**config.mk**
```make
export PLATFORM = asap7
export DESIGN_NAME = cpu_sequencer
export DESIGN_NICKNAME = d
export VERILOG_FILES = /design/src/rtl/cpu_sequencer.sv
export SDC_FILE = /design/constraint.sdc
export NUM_CORES = 1
export LEC_CHECK = 0
export ABC_AREA = 1
export BUFFER_PORTS_ARGS = -buffer_cell BUFx2_ASAP7_75t_R
export CAP_MARGIN = 5
export CORE_UTILIZATION = 50
export CORNER = TC
export DETAILED_ROUTE_END_ITERATION = 7
export GPL_ROUTABILITY_DRIVEN = 0
export PLACE_DENSITY = 0.85
export SYNTH_ARGS = -nofsm -noshare
export SYNTH_HDL_FRONTEND = slang
export SYNTH_SLANG_ARGS = --single-unit
export TNS_END_PERCENT = 1
```
**constraint.sdc**
```tcl
# times in ps, capacitances in fF
create_clock -name sys_clk -period 250 [get_ports sys_clk]
set_input_delay 37.5 -clock sys_clk [delete_from_list [all_inputs] [get_ports sys_clk]]
set_output_delay 37.5 -clock sys_clk [all_outputs]
set_load 10 [all_outputs]
```
**src/rtl/cpu_sequencer.sv**
```systemverilog
// cpu_sequencer: boot-load, run-control and instruction sequencing for the 8-bit CPU.
// Define CPU_SEQ_TIMEOUT_EN to enable the fetch watchdog that sends a stuck FETCH to FAULT.
module cpu_sequencer #(
  parameter int ADDR_W   = 8,
  parameter int BOOT_LEN = 256,
  parameter int CNT_W    = 16,
  parameter int FETCH_TO = 64
) (
  input  logic              sys_clk,
  input  logic              sys_rst,
  input  logic              start,
  input  logic              step_mode,
  input  logic              flash_valid,
  input  logic              fetch_ready,
  input  logic [1:0]        instr_len,
  input  logic              exec_busy,
  input  logic              halt_req,
  input  logic              jmp_en,
  input  logic [ADDR_W-1:0] jmp_addr,
  output logic              flash_strt,
  output logic              pram_wre,
  output logic [ADDR_W-1:0] load_addr,
  output logic [ADDR_W-1:0] pc,
  output logic              dec_en,
  output logic              exec_en,
  output logic              wb_en,
  output logic [3:0]        state_o,
  output logic              halted,
  output logic              fault,
  output logic [CNT_W-1:0]  retired
);
  localparam logic [3:0] S_RESET = 4'd0, S_LOAD = 4'd1, S_IDLE = 4'd2, S_FETCH = 4'd3,
                         S_DECODE = 4'd4, S_EXECUTE = 4'd5, S_WRITEBACK = 4'd6,
                         S_HALT = 4'd7, S_FAULT = 4'd8;
  localparam logic [ADDR_W-1:0] LAST_BEAT = ADDR_W'(BOOT_LEN - 1);

  logic [3:0]        r_state, w_next;
  logic [ADDR_W-1:0] r_cnt, r_pc;
  logic [CNT_W-1:0]  r_retired;
  logic              r_start_q, r_load_seen;
  logic              w_start_rise, w_wd_hit;
  logic [1:0]        w_len;

  assign w_start_rise = start && !r_start_q;
  assign w_len        = (instr_len == 2'd0) ? 2'd1 : instr_len;

`ifdef CPU_SEQ_TIMEOUT_EN
  localparam int WD_W = $clog2(FETCH_TO + 1);
  logic [WD_W-1:0] r_wd;
  // Zero outside FETCH, so every FETCH entry starts a fresh count
  always_ff @(posedge sys_clk or posedge sys_rst)
    if (sys_rst) r_wd <= '0;
    else         r_wd <= (r_state == S_FETCH) ? r_wd + WD_W'(1) : '0;
  assign w_wd_hit = (r_state == S_FETCH) && (r_wd == WD_W'(FETCH_TO - 1));
`else
  // FETCH waits indefinitely; the limit never fires
  assign w_wd_hit = (FETCH_TO < 0);
`endif

  always_ff @(posedge sys_clk or posedge sys_rst)
    if (sys_rst) r_state <= S_RESET;
    else         r_state <= w_next;

  always_comb begin
    w_next = S_RESET;
    case (r_state)
      S_RESET:     w_next = S_LOAD;
      S_LOAD:      w_next = (flash_valid && r_cnt == LAST_BEAT) ? S_IDLE : S_LOAD;
      S_IDLE:      w_next = w_start_rise ? S_FETCH : S_IDLE;
      S_FETCH:     w_next = fetch_ready ? S_DECODE : w_wd_hit ? S_FAULT : S_FETCH;
      S_DECODE:    w_next = S_EXECUTE;
      S_EXECUTE:   w_next = exec_busy ? S_EXECUTE : S_WRITEBACK;
      S_WRITEBACK: w_next = halt_req ? S_HALT : step_mode ? S_IDLE : S_FETCH;
      S_HALT:      w_next = w_start_rise ? S_FETCH : S_HALT;
      S_FAULT:     w_next = S_FAULT;
      default:     w_next = S_RESET;
    endcase
  end

  always_comb begin
    flash_strt = (r_state == S_LOAD) && !r_load_seen;
    pram_wre   = (r_state == S_LOAD) && flash_valid;
    dec_en     = r_state == S_DECODE;
    exec_en    = r_state == S_EXECUTE;
    wb_en      = r_state == S_WRITEBACK;
    halted     = r_state == S_HALT;
`ifdef CPU_SEQ_TIMEOUT_EN
    fault      = r_state == S_FAULT;
`else
    fault      = 1'b0;
`endif
  end

  // LOAD is only entered from RESET, so r_load_seen is low on the first LOAD cycle only
  always_ff @(posedge sys_clk or posedge sys_rst)
    if (sys_rst) begin
      r_start_q   <= 1'b0;
      r_load_seen <= 1'b0;
      r_cnt       <= '0;
      r_pc        <= '0;
      r_retired   <= '0;
    end else begin
      r_start_q   <= start;
      r_load_seen <= r_state == S_LOAD;
      if (r_state == S_LOAD && flash_valid)
        r_cnt <= (r_cnt == LAST_BEAT) ? '0 : r_cnt + ADDR_W'(1);
      if (r_state == S_WRITEBACK) begin
        r_pc      <= jmp_en ? jmp_addr : r_pc + ADDR_W'(w_len);
        r_retired <= (&r_retired) ? r_retired : r_retired + CNT_W'(1);
      end
    end

  assign load_addr = r_cnt;
  assign pc        = r_pc;
  assign retired   = r_retired;
  assign state_o   = r_state;
endmodule

```
==> metrics.cfg, run 1 <==
[worst_hold_path]
hold_path_class=in -> reg
holdPathStages=2
hold_path_startpoint=halt_req
min_to=state_o[2]

[setup_path]
arrival_ps=248
worstReg2RegStart=state_o[1]
cp_max_fo=4
r2r_slack_ps=-20
r2r_cells=8
worst-setup-path-type=reg -> out
slowest_delay_ps=76
slowest_stage=DFFASRHQNx1
required_ps=213
path_cells=INVx3, NAND2x2, BUFx6f, INVx5, AND3x1, BUFx6f
path_common_cell=BUFx6f
r2r-end=retired[0]
crit_path_end_kind=output pin
startpoint_type=register

[global_route]
track_usage=0.0798
grt_pass1_wl_mm=1.19
grt_max_degree=39
globalRouteOverflowTotal=0
grt_pass1_vias=2776

[pwr]
power_density_nw_per_um2=16200
leakagePower_uw=0.0462
ir_worst_vdd_mv=5.58

[detailed_routing]
dr_total_vias=2786
wirelength_microns=704
dr.pass1.iters=4
m4_length_microns=65
wl_m2_microns=243
dr_wl_m3_microns=357
drt_iter0_drc=38
wl_per_cell_microns=1.45
ant_nets=0
drcViolationCount=0
avgViaCountPerCell=5.74

[die]
die_h_microns=10.6
io_pins=62
start_util=0.519
core-area_sq_um=71.9
fp.dieW_microns=10.6
std_cell_rows=31
die-area_sq_um=113

[sta]
setup_violations=19
finalCritPeriodShare=1.14
hold_viol_final=0
rsz0062_at_grt=yes
worst_slack_ps=-35.1
worst_slew_pin_slew_ps=112
clock_skew_ps=5.33
timing.fmax_mhz=3510
drv_slew=0
slew_headroom=0.649
finalCriticalPeriod_ps=285

[clocking]
cts-htree-levels=2
cts_tree=built
insertion_delay_ps=54
cts.sinks=38
cts_root_buf=BUFx2
clk_path_buf_depth=2
cts_made_buffers=5
clk_pin_slew_ps=36

[finish]
layout-drive-gt1-share=0.411
nets=442
antenna_cells=0
final_cell_mix=BUFx2, INVx1, BUFx3, DFFASRHQNx1, TIEHIx1
final_cells=485
fin_util=0.710
final_design_area_no_fill_sq_um=51.1
final_common_cell=BUFx2
synthToLayoutAreaGrowth_pct=36.8

[placement]
dpl.cell_count=464
io_buffers=60
dp_hpwl_microns=553
placed_area_sq_um=47.5
dp_slack_ps=-12.4

[run]
max-cap-violations=0

[run_status]
outcome=finished with violations
failed_checks=negative setup slack

[synthesis]
yosys_warnings=1
ys_ff_latch=38
syn_area_per_cell_sq_um=0.134
syn_inst=278
yosysSeqAreaShare=0.386
synth.distinct_cells=35
netlist_area_sq_um=37.3

==> cell usage after synthesis (all sizes together) <==
library cell  instances  area share
OR3                   4      0.0094
BUF                  11       0.030
OA21                  3      0.0082
AND4                  5       0.014
TIELO                 1      0.0012
NOR2                 32       0.080
OA211                 3      0.0094
OAI21                19       0.059
OR4                   1      0.0027
AND2                  5       0.012
DFFASRHQN            38        0.39
INV                  60       0.073
XOR2                 15       0.065
AND3                  8       0.019
TIEHI                 1      0.0012
AO221                 1      0.0039
FA                    1      0.0055
AOI22                 1      0.0039
AOI211                2      0.0094
NAND2                34       0.097
NAND3                 3       0.016
AO21                 10       0.023
NOR3                  5       0.025
AOI21                15       0.047
==> logic make-up after synthesis <==
family                     count (synthesis)  share of synthesized area
AOI/OAI and AO/OA                         54                      0.164
and+or+nand+nor                           97                      0.274
other                                      2                    0.00234
DFF                                       38                      0.386
xor gates and xnor gates                  15                     0.0648
adders and majority gates                  1                    0.00547
buffers and inverters                     71                      0.103
==> metrics by stage <==
step	total power (uW)	TNS, ps	hold WS [ps]
floorplan	552	-802	27.1
global placement	642	-16.6	44.6
detailed placement	647	-62.7	44.6
CTS	808	-293	0.423
global route	851	-542	2.25
finish	826	-349	5.18
==> worst max-delay path by stage <==
| stage | slack [ps] | endpoint | start |
|---|---|---|---|
| final | -35 | dec_en | state_o[2] |
| after global routing | -43 | dec_en | state_o[2] |
| after CTS | -32 | dec_en | state_o[2] |
| after detailed placement | -12 | pram_wre | state_o[0] |
| after global placement | -9 | pram_wre | state_o[0] |
| after floorplan | -39 | retired[2] | state_o[2] |
==> report_power, final <==
group	total, uW	internal [uW]	switching, uW	leakage [uW]
combinational	514	199	315	0.0391
clock	113	52.3	60.4	0.000989
sequential	200	179	20.7	0.00613
==> cell type report <==
type                    instances  area, sq um
fillers                       360         20.8
multi-input cells             167         19.2
flip-flops and latches         38         14.4
repair buffers                111         10.2
inverters                      60         2.96
well taps                      62         1.81
tie cells                      39         1.71
clock buffers                   7        0.744
clock inverters                 1       0.0875
==> critical path, delay by kind of cell (launching register included) <==
kind	cells	cell delay, ps
AND/OR/NAND/NOR	2	42
flip-flops	1	76
buffers and inverters	4	72
==> sequential cells by signal (all words and copies together), names as in the netlist <==
signal and cells:
pc 8, r_start_q 1, r_load_seen 1, retired 16, state_o 4, load_addr 8
==> what timing repair did <==
action | in CTS | in global routing
hold buffers | 3 | 1
hold endpoints to repair | 2 | 1
pin swaps | 10 | 6
setup endpoints to repair | 27 | 38
resized for setup | 36 | 25
gates cloned | 0 | 0
setup buffers | 7 | 2
==> routing by layer <==
layer / vias up / GRT usage / part of all wire
M5: 0 / 0.0319 / 0.053
M4: 44 / 0.0249 / 0.092
M1: 1098 / - / -
M7: - / 0 / 0
M6: 0 / 0 / 0
M2: 1491 / 0.167 / 0.35
M3: 153 / 0.165 / 0.51
No activity file was read; power rests on OpenSTA's default activity.
==> run 2, diff against run 1 <==
RECOVER_POWER = 25   (was unset)
==> run 2 against run 1 <==
Compared with the run above:
- the flow still finishes with violations (negative setup slack)
- clock power hardly changed
- die area unchanged
- sequential power about the same
- critical path type unchanged
- critical endpoint unchanged
- non-clock buffer count stayed put
==> metrics.cfg, run 2 (same netlist as run 1, synthesis figures left out) <==
[global_route]
track_usage=0.0798
gr-usage-m4=0.0249
grt_max_degree=39
grt_pass1_vias=2776
use_m2=0.167
globalRouteOverflowTotal=0
grt_pass1_wl_mm=1.19
busiest_layer=M2
grtUsagem3=0.165

[die]
start_util=0.519
fp.dieW_microns=10.6
core-area_sq_um=71.9
io_pins=62
die-area_sq_um=113
die_h_microns=10.6
std_cell_rows=31

[sta]
worst_slew_pin_slew_ps=163
worst_slack_ps=-35.1
timing.fmax_mhz=3510
slew_headroom=0.489
tns_ps=-349
finalCritPeriodShare=1.14
hold_viol_final=0
drv_slew=0
rsz0062_at_grt=yes
finalCriticalPeriod_ps=285
clock_skew_ps=5.33
setup_violations=19

[pwr]
p_comb_frac=0.622
power_density_nw_per_um2=16200
p_switching_uw=396
leakagePower_uw=0.0462
p_seq_frac=0.242
total_power_uw=826
clock_power_share=0.137
p_int_uw=430
ir_worst_vdd_mv=5.58
sw_frac_of_total=0.479

[finish]
synthToLayoutAreaGrowth_pct=36.8
final_cell_mix=BUFx2, INVx1, BUFx3, DFFASRHQNx1, TIEHIx1
largest_reg_flops=16
nets=442
final_common_cell=BUFx2
antenna_cells=0
layout-drive-gt1-share=0.411

[setup_path]
arrival_ps=248
path_common_cell=BUFx6f
startpoint_type=register
worst-path-buf-inv=4
crit_path_end_kind=output pin
r2r_cells=8
r2r_slack_ps=-20
worst-setup-path-type=reg -> out
worstReg2RegStart=state_o[1]
required_ps=213
path_delay_family=flip-flops
path_cells=INVx3, NAND2x2, BUFx6f, INVx5, AND3x1, BUFx6f
slowest_stage=DFFASRHQNx1
slowest_delay_ps=76
r2r-end=retired[0]
cp_max_fo=4

[detailed_routing]
dr.pass1.iters=4
wl_per_cell_microns=1.45
avgViaCountPerCell=5.74
drt_iter0_drc=38
ant_nets=0
wirelength_microns=704
dr_total_vias=2786
drcViolationCount=0

[clocking]
cts_root_buf=BUFx2
cts-htree-levels=2
clk_path_buf_depth=2
cts_tree=built
cts_made_buffers=5
insertion_delay_ps=54
clk_pin_slew_ps=36
cts.sinks=38

[run]
max-cap-violations=0

[placement]
dp_hpwl_microns=553
io_buffers=60

[run_status]
outcome=finished with violations
failed_checks=negative setup slack

[worst_hold_path]
hold_path_startpoint=halt_req
holdPathStages=2
hold_path_class=in -> reg
min_to=state_o[2]

## run 2: changes by cell type in the layout (fill, tap and decap cells not counted)
cell   delta
BUFx2     +1
BUFx3     -1
## run 2: metrics by stage
step                 util  hold WS [ps]  cell area, sq um  std cells  setup slack [ps]
floorplan               -          27.1              39.0        315             -38.7
global placement    0.661          44.6              47.5        464             -9.12
detailed placement  0.661          44.6              47.5        464             -12.4
CTS                 0.698         0.423              50.2        482             -31.8
global route        0.710          2.25              51.0        485             -42.5
finish              0.710          5.18              51.0        485             -35.1
## run 2: how the worst max path moves through the flow
stage,start,cells past startpoint,endpoint,slack (ps)
2_1_floorplan,state_o[2],8,retired[2],-39
3_3_place_gp,state_o[0],6,pram_wre,-9
3_5_place_dp,state_o[0],6,pram_wre,-12
4_1_cts,state_o[2],6,dec_en,-32
5_1_grt,state_o[2],6,dec_en,-43
6_report,state_o[2],6,dec_en,-35
## run 2: power by group through the flow
stage	combinational (uW)	clock, uW	sequential [uW]
3_5_place_dp	439	0	207
6_report	513	113	200
5_1_grt	529	121	201
2_1_floorplan	341	0	211
4_1_cts	494	114	199
3_3_place_gp	436	0	206
## run 2: repair_timing
item,in CTS,in global routing
hold endpoints to repair,2,1
hold buffers,3,1
cloned,0,0
endpoints found under the setup margin,27,38
gates resized for setup,36,25
pin swaps,10,6
setup buffers,7,2
## run 2: routing by layer
metal  wire [microns]  share of wire
M7                  0              0
M3                357           0.51
M2                243           0.35
M6                  0              0
M4                 65          0.092
M5                 37          0.053
## run 2: final cells by class
cell class	count	area [sq um]
clock inverter	1	0.0875
clock buffer	7	0.744
tap	62	1.81
inverter	60	2.96
multi-input combinational	167	19.2
tie	39	1.71
timing repair buffer	111	10.1
sequential	38	14.4
fill	360	20.8
==> run 3, diff against run 2 <==
clock period = 230 ps   (was 250 ps; I/O delays follow)
==> run 3 against run 2 <==
Compared with the run above:
- the run still ends with negative setup slack unresolved
- utilization is 3.9 points higher
- final cell count rose by 2.5%
- global-route usage is 0.35 points higher
- clock skew decreased by 0.076 ps
- clock-buffer cell count did not move
- hold slack about the same
- sequential cell count unchanged
- critical endpoint is now flash_strt
==> metrics.cfg, run 3 (same netlist as run 1, synthesis figures left out) <==
[run_status]
outcome=finished with violations
failed_checks=negative setup slack

[setup_path]
slowest_delay_ps=75
cp_max_fo=4
slowest_stage=DFFASRHQNx1
worstReg2RegStart=state_o[0]
critPathCapture=flash_strt
worst-path-buf-inv=2
path_cells=BUFx3, AND4x2, AND2x4, BUFx12f
r2r_cells=7
crit_path_end_kind=output pin
startpoint_type=register
path_delay_family=flip-flops
arrival_ps=250
worst-setup-path-type=reg -> out
crit_start=state_o[1]
r2r_slack_ps=-39
r2r-end=retired[0]
cp.depth=4
required_ps=196

[die]
die_h_microns=10.6
die-area_sq_um=113
std_cell_rows=31
core-area_sq_um=71.9
start_util=0.519
io_pins=62
fp.dieW_microns=10.6

[global_route]
busiest_layer=M3
track_usage=0.0833
gr-usage-m4=0.0227
grt_max_degree=39
grtUsagem3=0.188
grt_pass1_wl_mm=1.22
use_m2=0.165
grt_pass1_vias=2824
globalRouteOverflowTotal=0

[finish]
largest_reg_flops=16
nFillCells=326
nets=454
antenna_cells=0
final_common_cell=BUFx3
final_cell_mix=BUFx3, DFFASRHQNx1, TIEHIx1, INVx1, BUFx2
synthToLayoutAreaGrowth_pct=44.3
final_cells=497
layout-drive-gt1-share=0.457

[sta]
slew_headroom=0.484
finalCriticalPeriod_ps=285
hold_viol_final=0
clock_skew_ps=5.25
worst_slack_ps=-54.9
setup_violations=38
timing.fmax_mhz=3510
rsz0062_at_grt=yes
drv_slew=0
finalCritPeriodShare=1.24
worst_slew_pin_slew_ps=165

[worst_hold_path]
hold_path_class=in -> reg

[detailed_routing]
avgViaCountPerCell=5.74
wirelength_microns=774
drt_iter0_drc=53
dr.pass1.iters=4
ant_nets=0
wl_per_cell_microns=1.56
dr_total_vias=2854
drcViolationCount=0

[pwr]
power_density_nw_per_um2=17500
total_power_uw=941
ir_worst_vdd_mv=6.58
leakagePower_uw=0.0538

[run]
max-cap-violations=0

[placement]
dpl.cell_count=474
dp_slack_ps=-42.0
io_buffers=60
dp_hpwl_microns=565

[clocking]
cts.sinks=38
cts_root_buf=BUFx2
cts_made_buffers=5
clk_path_buf_depth=2
clk_pin_slew_ps=37
insertion_delay_ps=54
cts-htree-levels=2
cts_tree=built

==> run 3: cell types whose count changed in the layout (fill, tap and decap cells not counted) <==
| cell | previous run | this run |
|---|---|---|
| NOR2x1 | 28 | 27 |
| INVx1 | 49 | 37 |
| AND2x4 | 0 | 1 |
| BUFx2 | 53 | 37 |
| BUFx8 | 1 | 0 |
| AND2x2 | 5 | 4 |
| BUFx12f | 2 | 3 |
| INVx5 | 1 | 2 |
| BUFx4f | 1 | 4 |
| BUFx6f | 13 | 30 |
| NOR2x2 | 4 | 5 |
| INVx2 | 4 | 12 |
| INVx3 | 3 | 6 |
| BUFx3 | 47 | 55 |
==> run 3: power breakdown <==
group          switching [uW]  leakage [uW]  internal [uW]
sequential               26.3       0.00613            195
combinational             355        0.0468            250
clock                    67.5      0.000844           47.4
total                     449        0.0538            492
==> run 3: layout make-up <==
cell class | count | area (sq um) | area share
clock inverter | 1 | 0.102 | 0.00189
inverter | 60 | 3.21 | 0.0595
multi-input combinational | 167 | 19.3 | 0.358
timing repair buffer | 123 | 12.7 | 0.236
tap | 62 | 1.81 | 0.0336
clock buffer | 7 | 0.642 | 0.0119
tie | 39 | 1.71 | 0.0317
sequential | 38 | 14.4 | 0.267
==> run 3: through the flow <==
stage | utilization | cell area, sq um | setup TNS, ps | hold WS (ps)
6_report | 0.750 | 53.9 | -917 | 5.20
5_1_grt | 0.750 | 53.9 | -1271 | 2.21
4_1_cts | 0.733 | 52.7 | -861 | 1.46
3_5_place_dp | 0.675 | 48.5 | -773 | 41.5
3_3_place_gp | 0.675 | 48.5 | -622 | 41.4
2_1_floorplan | - | 39.0 | -1572 | 24.1
==> run 3: what timing repair did <==
item                                    in CTS  in global routing
hold endpoints to repair                     3                  0
hold buffers                                 4                  0
gates resized for setup                     94                 39
pin swaps                                   15                  7
endpoints found under the setup margin      60                 64
setup buffers                                9                  2
==> run 3: worst min path at each step <==
stage,end,depth (start not counted),startpoint,slack (ps)
finish,state_o[2],2,halt_req,5
global route,state_o[2],2,halt_req,2
CTS,state_o[2],2,halt_req,1
detailed placement,r_start_q,1,start,42
global placement,r_start_q,1,start,41
floorplan,r_start_q,0,start,24
==> run 3: per-layer routing <==
metal  wire, microns  vias up
M2               244     1539
M6                 0        0
M3               429      153
M4                65       40
M7                 0        -
M5                33        0
M1                 -     1122
